### config.mk
export PLATFORM = ihp-sg13g2
export DESIGN_NAME = img_rsz_blk_comp
export DESIGN_NICKNAME = d
export VERILOG_FILES = /design/src/rtl/img_rsz_blk_comp.sv
export SDC_FILE = /design/constraint.sdc
export NUM_CORES = 1
export LEC_CHECK = 0
export ABC_AREA = 0
export BUFFER_PORTS_ARGS = -buffer_cell sg13g2_buf_1
export CAP_MARGIN = 20
export CORE_MARGIN = 20
export CORE_UTILIZATION = 32
export CTS_BUF_LIST = sg13g2_buf_8
export DETAILED_ROUTE_END_ITERATION = 6
export SLEW_MARGIN = 5
export SYNTH_ARGS = -nofsm -noshare
export SYNTH_HDL_FRONTEND = slang
export SYNTH_SLANG_ARGS = --single-unit
### constraint.sdc
create_clock -name Clk -period 2.5 [get_ports Clk]
set_clock_uncertainty 0.2 [all_clocks]
set_input_delay 0.125 -clock Clk [delete_from_list [all_inputs] [get_ports Clk]]
set_output_delay 0.125 -clock Clk [all_outputs]
set_load 0.03 [all_outputs]
### src/rtl/img_rsz_blk_comp.sv
// img_rsz_blk_comp: reads a block sum and divides it by BLK_PXL_NUM with a bit-serial restoring divider.
// Define IMG_RSZ_COMP_ROUND_EN to round to nearest instead of floor.
module img_rsz_blk_comp #(
    parameter int RSZ_IMG_WIDTH_SIZE   = 8,
    parameter int RSZ_IMG_HEIGHT_SIZE  = 8,
    parameter int RSZ_IMG_WIDTH_IDX_W  = $clog2(RSZ_IMG_WIDTH_SIZE),
    parameter int RSZ_IMG_HEIGHT_IDX_W = $clog2(RSZ_IMG_HEIGHT_SIZE),
    parameter int PXL_W                = 8,
    parameter int BLK_PXL_NUM          = 16,
    parameter int SUM_W                = PXL_W + $clog2(BLK_PXL_NUM)
) (
    input  logic                            Clk,
    input  logic                            Reset,
    input  logic [RSZ_IMG_WIDTH_IDX_W-1:0]  CompBlkXIdx,
    input  logic [RSZ_IMG_HEIGHT_IDX_W-1:0] CompBlkYIdx,
    input  logic                            CompBlkVld,
    output logic                            CompBlkRdy,
    output logic                            SumRdEn,
    output logic [RSZ_IMG_WIDTH_IDX_W-1:0]  SumRdXIdx,
    output logic [RSZ_IMG_HEIGHT_IDX_W-1:0] SumRdYIdx,
    input  logic [SUM_W-1:0]                SumRdData,
    output logic [PXL_W-1:0]                RszPxlData,
    output logic [RSZ_IMG_WIDTH_IDX_W-1:0]  RszPxlXIdx,
    output logic [RSZ_IMG_HEIGHT_IDX_W-1:0] RszPxlYIdx,
    output logic                            RszPxlVld,
    input  logic                            RszPxlRdy
);
    localparam int DIV_W = SUM_W + 1;
    localparam int CNT_W = $clog2(DIV_W + 1);
    localparam logic [DIV_W:0] DVS = (DIV_W + 1)'(BLK_PXL_NUM);

    typedef enum logic [1:0] {IDLE, LOAD, DIV, OUT} state_t;

    state_t                          r_state, w_next;
    logic [RSZ_IMG_WIDTH_IDX_W-1:0]  r_x;
    logic [RSZ_IMG_HEIGHT_IDX_W-1:0] r_y;
    logic [DIV_W-1:0]                r_dvd, r_rem, w_rem_nxt, w_quo_nxt, w_ld;
    logic [DIV_W-2:0]                r_quo;
    logic [CNT_W-1:0]                r_cnt;
    logic [PXL_W-1:0]                r_pxl, w_pxl;
    logic [DIV_W:0]                  w_shift;
    logic                            r_vld, w_hs, w_ge, w_last;

    assign CompBlkRdy = (r_state == IDLE) & Reset;
    assign w_hs       = CompBlkVld & CompBlkRdy;
    assign SumRdEn    = w_hs;
    assign SumRdXIdx  = CompBlkXIdx;
    assign SumRdYIdx  = CompBlkYIdx;
    assign RszPxlData = r_pxl;
    assign RszPxlXIdx = r_x;
    assign RszPxlYIdx = r_y;
    assign RszPxlVld  = r_vld;

`ifdef IMG_RSZ_COMP_ROUND_EN
    assign w_ld = {1'b0, SumRdData} + DIV_W'(BLK_PXL_NUM >> 1);
`else
    assign w_ld = {1'b0, SumRdData};
`endif

    assign w_shift   = {r_rem, r_dvd[DIV_W-1]};
    assign w_ge      = w_shift >= DVS;
    assign w_rem_nxt = DIV_W'(w_ge ? w_shift - DVS : w_shift);
    assign w_quo_nxt = {r_quo, w_ge};
    assign w_last    = r_cnt == CNT_W'(DIV_W - 1);
    // Any quotient bit above the pixel width means the sum exceeded the nominal maximum.
    assign w_pxl     = |w_quo_nxt[DIV_W-1:PXL_W] ? '1 : w_quo_nxt[PXL_W-1:0];

    always_comb begin
        w_next = r_state;
        case (r_state)
            IDLE:    w_next = w_hs ? LOAD : IDLE;
            LOAD:    w_next = DIV;
            DIV:     w_next = w_last ? OUT : DIV;
            OUT:     w_next = RszPxlRdy ? IDLE : OUT;
            default: w_next = IDLE;
        endcase
    end

    always_ff @(posedge Clk or negedge Reset) begin
        if (!Reset) begin
            r_state <= IDLE;
            r_x     <= '0;
            r_y     <= '0;
            r_dvd   <= '0;
            r_rem   <= '0;
            r_quo   <= '0;
            r_cnt   <= '0;
            r_pxl   <= '0;
            r_vld   <= 1'b0;
        end else begin
            r_state <= w_next;
            case (r_state)
                IDLE: begin
                    if (w_hs) begin
                        r_x <= CompBlkXIdx;
                        r_y <= CompBlkYIdx;
                    end
                end
                LOAD: begin
                    r_dvd <= w_ld;
                    r_rem <= '0;
                    r_quo <= '0;
                    r_cnt <= '0;
                end
                DIV: begin
                    r_dvd <= {r_dvd[DIV_W-2:0], 1'b0};
                    r_rem <= w_rem_nxt;
                    r_quo <= w_quo_nxt[DIV_W-2:0];
                    r_cnt <= r_cnt + CNT_W'(1);
                    if (w_last) begin
                        r_pxl <= w_pxl;
                        r_vld <= 1'b1;
                    end
                end
                OUT: begin
                    if (RszPxlRdy) r_vld <= 1'b0;
                end
                default: ;
            endcase
        end
    end
endmodule

==> results of run 1 <==
==> cells in the mapped netlist, types with 2 or more instances <==
library cell / count / area share
dfrbpq_1: 59 / 0.55
o21ai_1: 50 / 0.087
nand2_1: 31 / 0.043
buf_1: 22 / 0.031
inv_1: 22 / 0.023
a21oi_1: 20 / 0.035
nand3_1: 18 / 0.031
nor2b_1: 14 / 0.024
nor2_1: 13 / 0.018
a22oi_1: 11 / 0.023
or2_1: 11 / 0.019
nand2b_1: 10 / 0.017
mux2_1: 9 / 0.031
and2_1: 4 / 0.0070
xnor2_1: 4 / 0.011
nor3_1: 3 / 0.0052
xor2_1: 3 / 0.0083
a21o_1: 2 / 0.0049
nand4_1: 2 / 0.0042
or4_1: 2 / 0.0056
==> logic make-up (layout without fill, tap and decap cells) <==
group | after synthesis | after routing | share of synthesized area
mux | 9 | 9 | 0.0313
compound gates | 83 | 83 | 0.149
buf+inv | 45 | 143 | 0.0564
simple gates | 113 | 113 | 0.189
xor+xnor | 7 | 7 | 0.0195
flops | 59 | 59 | 0.554
==> critical path: cells and delay by family (launching register included) <==
family | cells | cell delay (ns)
AND/OR/NAND/NOR | 3 | 0.56
flip-flops | 1 | 0.22
buffers and inverters | 2 | 0.22
==> routing by layer <==
metal / global-route usage / up-vias
Metal1: - / 1301
Metal2: 0.118 / 1039
Metal3: 0.0723 / 28
Metal4: 0 / 0
Metal5: 0 / -
==> state kept, by name, summed over array words and instances (netlist names) <==
signal,flops
RszPxlData,8
RszPxlXIdx,3
RszPxlYIdx,3
RszPxlVld,1
r_dvd,13
r_quo,12
r_rem,13
r_state,2
r_cnt,4
==> through the flow <==
step	power, mW	instances	worst slack [ns]	area [um2]	utilization
6_report	3.95	414	0.962	6370	0.402
5_1_grt	4.18	414	0.837	6370	0.402
4_1_cts	3.99	414	0.936	6370	0.402
3_5_place_dp	3.18	372	0.976	5620	0.354
3_3_place_gp	3.15	372	1.03	5620	0.354
2_1_floorplan	2.88	316	1.22	5220	-
==> report_power, final <==
part           internal [mW]  switching, mW  total (mW)
clock network          0.499          0.271       0.771
registers               1.88          0.173        2.05
logic                  0.471          0.661        1.13
total                   2.84           1.11        3.95
==> worst max-delay path by stage <==
| stage | startpoint | depth (start not counted) | endpoint |
|---|---|---|---|
| final | r_state[1] | 5 | SumRdEn |
| after global routing | r_state[1] | 5 | SumRdEn |
| after CTS | r_state[1] | 5 | SumRdEn |
| after detailed placement | r_rem[3] | 5 | r_rem[6] |
| after global placement | r_rem[3] | 5 | r_rem[7] |
| after floorplan | r_rem[3] | 5 | r_rem[10] |
==> area by class of cell <==
type	count	area (um2)	share of cell area
clock inverter	5	27.2	0.00427
sequential	59	2890	0.454
timing repair buffer	99	902	0.142
inverter	22	120	0.0188
clock buffer	17	401	0.0629
multi-input combinational	212	2030	0.319
==> run metrics, run 1 <==
CTS Buf Count=17; Worst Path Arrival=~1.2 ns; # Post-CTS Setup Buffers=0; Die X-Extent=168 um; commonest non-fill, non-tap cell in the layout=buf_1; count of hold-fix buffers inserted at cts=20; worst-path cell chain=nor2_1, and2_1, nand2_2, inv_1, buf_1; Initial DRC Count=92; area grow syn2layout=22.2%; leakage power=roughly 630 nW; hpwl dp=about 6800 um; Worst Tran Pin Value=0.399 ns; reg2reg start=r_rem[3]; first-pass GRT wire length=approximately 15000 um; HP Start=CompBlkVld; final WL=9140 um; DIE AREA=between 20000 and 30000 um2; status=complete, but fails checks; total global-route track usage=0.0463; period utilization=0.615; failing checks=fanout limit; cts repair resizes=0; max-fanout violation count=1; clock-pin slew on the worst setup and hold paths=0.03 ns; vias per cell=about 5.7; Yosys cell types=26; clock tree buffer depth=2; root buf cell=buf_8; Tap Count=0; Hold Fails Final Rpt=0; share of cells above drive strength 1=0.0507; Max Fclk=between 0.6 and 0.7 GHz; via count=between 2000 and 2500; CTS tree=done; Cell Rows=33; maximum VDD drop=6.00 mV; drt pass-1 iters=5; WHS=0.0280 ns; CTS H-tree lvls=4; vias in the first global route=2474; R2R setup slack=0.98 ns; Metal3 Routed Length=3850 um; residual DRC count=0; buffers added on ports=44; antenna cell count=0; top sig layer=Metal4; Cells after Synth=316; Worst R2R End=r_rem[6]; setup tns final=0 ns; Initial Util=0.329; critical path launch point type=register; Synth Warn #=1; R2R cell count=5; initial antenna violation count=0; Max transition margin=0.841; Req. time, crit path=2.17 ns; max cap viols=0; count of final setup violators=0; Power Dens Cells=slightly above 600 nW/um2; HP Class=in2reg; Skew-Pair Late Insertion Delay=0.22 ns; Fill cells=995; Critical Path Max Stage Delay=approximately 0.22 ns; Setup CP Type=reg2out; Mapped Area=5220 um2; average cell area after synthesis=around 17 um2; most frequent cells in the layout=78 x buf_1, 59 x dfrbpq_1, 50 x o21ai_1; gr ovfl total=0; crit path max-delay cell type=dfrbpq_1; CP max FO=8; largest net degree at the start of global routing=17; Mapped Nets=338; Slew Viols, Final=0; Period minus WS final=between 1.5 and 2 ns; CTS sink cnt=59; sequential fraction of the synthesis area=0.554; Final GP Congestion=around 0.49; Yosys reg bits=between 50 and 60; routed wire length per instance=22.1 um; unrepaired setup endpoints after global routing=no; Metal2 WL=5170 um; Post-synth top flop=dfrbpq_1; Ports=between 40 and 50; die height=168 um; Antenna Nets Post-Route=0; Crit. End Element=output port; core box area=between 15000 and 20000 um2; fin nets=433; hold path cells=3; DR WL Metal4=120 um; Hold Path End=r_state[0]
Note: power is estimated with default switching activity, not from simulation.
==> inputs of run 2 (changes only) <==
--- a/config.mk
+++ b/config.mk
@@ -5,7 +5,7 @@
 export SDC_FILE = /design/constraint.sdc
 export NUM_CORES = 1
 export LEC_CHECK = 0
-export ABC_AREA = 0
+export ABC_AREA = 1
 export BUFFER_PORTS_ARGS = -buffer_cell sg13g2_buf_1
 export CAP_MARGIN = 20
 export CORE_MARGIN = 20
==> constraint.sdc (replaced) <==
create_clock -name Clk -period 1.48 [get_ports Clk]
set_clock_uncertainty 0.2 [all_clocks]
set_input_delay 0.074 -clock Clk [delete_from_list [all_inputs] [get_ports Clk]]
set_output_delay 0.074 -clock Clk [all_outputs]
set_load 0.03 [all_outputs]
==> run metrics, run 2 <==
CP max FO=5; CTS tree=done; Max transition margin=0.903; Yosys reg bits=59; CTS sink cnt=59; period utilization=0.912; top flop regs=r_dvd x13, r_rem x13, r_quo x12; Final GP Congestion=0.510; hpwl dp=5820 um; max cap viols=0; Mapped Nets=287; Period minus WS final=1.35 ns; clock tree buffer depth=2; Hold Fails Final Rpt=0; area grow syn2layout=27.2%; CTS Buf Count=17; vias per cell=5.40; final WL=7980 um; Max Fclk=between 0.7 and 0.8 GHz; residual DRC count=0; setup tns final=0 ns; DIE AREA=25600 um2; Cell Rows=31; fin nets=391; largest family of logic cells by synthesized area=simple AND/OR/NAND/NOR gates; largest net degree at the start of global routing=17; top cell type's share of synthesized area=0.627; R2R setup slack=approximately 0.13 ns; simple-gate share of the synthesized area=0.137; Mapped Area=around 4600 um2; die height=160 um; root buf cell=buf_8; commonest cells in the synthesized netlist=59 x dfrbpq_1, 56 x nand2_1, 49 x inv_1, 31 x o21ai_1, 20 x a22oi_1; Register Area=2890 um2; final instance area=5860 um2; Worst R2R End=r_rem[6]; total global-route track usage=0.0450; HP Class=in2async; reg2reg start=r_rem[3]; initial antenna violation count=0; Yosys cell types=20; leakage power=approximately 540 nW; failing checks=fanout limit; Skew-Pair Late Insertion Delay=about 0.22 ns; most frequent cells in the layout=74 x buf_1, 59 x dfrbpq_1, 55 x nand2_1; Setup CP Type=reg2reg; Yosys top cell by area=dfrbpq_1; status=complete, but fails checks; R2R cell count=9; Fill cells=872; largest cells by area after synthesis=dfrbpq_1 63%, nand2_1 8.8%, o21ai_1 6.1%, inv_1 5.8%, a22oi_1 4.7%; cell area after placement=5070 um2; vias in the first global route=around 2100; Slew Viols, Final=0; Worst Tran Pin Value=0.244 ns; average cell area after synthesis=17.4 um2; Ports=45; first-pass GRT wire length=13100 um; unrepaired setup endpoints after global routing=no; clock-pin slew on the worst setup and hold paths=0.03 ns; count of final setup violators=0; CTS H-tree lvls=4; core box area=14000 um2; Initial DRC Count=84; area of the multi-input gates=1360 um2; buffers added on ports=44; gr ovfl total=0; routed wire length per instance=21.4 um; Die X-Extent=160 um; drt pass-1 iters=4; top-count cell post-synth=dfrbpq_1; Compound-Gate Fraction of Synth Area=0.115; Post-synth top flop=dfrbpq_1; Cells after Synth=265; Crit. End Element=register; sequential fraction of the synthesis area=0.627; critical path launch point type=register; XOR/XNOR Fraction of Synth Area=0.0189; Req. time, crit path=1.38 ns; antenna cell count=0; max-fanout violation count=1; Worst Path Arrival=1.25 ns; Power Dens Cells=1070 nW/um2; Antenna Nets Post-Route=0; Initial Util=0.329; via count=2010; Tap Count=0; maximum VDD drop=17.3 mV; multiplexer share of the synthesized area=0.0236; share of cells above drive strength 1=0.0780; commonest non-fill, non-tap cell in the layout=buf_1; Synth Warn #=1
==> run 2: stage by stage <==
step | std cells | worst slack (ns) | hold slack [ns] | power [mW] | utilization
2_1_floorplan | 265 | 0.0675 | -0.0466 | 4.43 | -
3_3_place_gp | 326 | 0.174 | 0.0292 | 4.93 | 0.362
3_5_place_dp | 326 | 0.0977 | 0.0342 | 4.97 | 0.362
4_1_cts | 367 | 0.0654 | 0.0691 | 6.31 | 0.415
5_1_grt | 372 | 0.0117 | 0.101 | 6.63 | 0.419
6_report | 372 | 0.131 | 0.0876 | 6.28 | 0.419
==> run 2: power by group <==
part	internal, mW	total [mW]	switching, mW
combinational	0.635	1.63	0.992
clock	0.842	1.29	0.445
sequential	3.13	3.36	0.229
==> run 2: how the worst max path moves through the flow <==
stage / start / end / slack [ns] / depth (start not counted)
after CTS: r_state[0] / SumRdEn / 0.07 / 4
final: r_rem[3] / r_rem[6] / 0.13 / 9
after floorplan: r_state[0] / RszPxlXIdx[0] / 0.07 / 3
after global placement: r_rem[3] / r_rem[6] / 0.17 / 9
after global routing: r_rem[3] / r_rem[9] / 0.01 / 9
after detailed placement: r_rem[3] / r_rem[6] / 0.1 / 9
==> run 2: what timing repair did <==
item,in CTS,in global routing
endpoints found under the setup margin,0,6
resized for setup,0,2
setup buffers,0,4
hold endpoints to repair,21,6
hold buffers,19,1
==> run 2: critical path: stages (launching register included) <==
cell      delay (ns)
dfrbpq_1        0.20
nor2_2          0.09
nand4_1         0.16
nor2_2          0.10
nand3_1         0.14
nor2b_2         0.10
nor2_2          0.07
buf_2           0.10
nand2_1         0.04
nand2_1         0.04
==> run 2: layout make-up <==
cell class                      instances  share of cell area
Timing Repair Buffer                   98               0.156
Clock buffer                           17              0.0684
Inverter                               49              0.0455
Sequential cell                        59               0.493
Multi-Input combinational cell        144               0.232
Clock inverter                          5             0.00464
==> run 2: kinds of logic after synthesis <==
group	after synthesis
AO/OA/AOI/OAI	54
XOR/XNOR	6
buffers and inverters	62
flip-flops	59
multiplexers	6
AND/OR/NAND/NOR	78
==> run 2: metal layers <==
| metal | track usage | vias to the layer above | wire (um) |
|---|---|---|---|
| Metal3 | 0.0735 | 10 | 3490 |
| Metal1 | - | 1099 | - |
| Metal4 | 0 | 0 | 37 |
| Metal5 | 0 | - | 0 |
| Metal2 | 0.111 | 901 | 4450 |
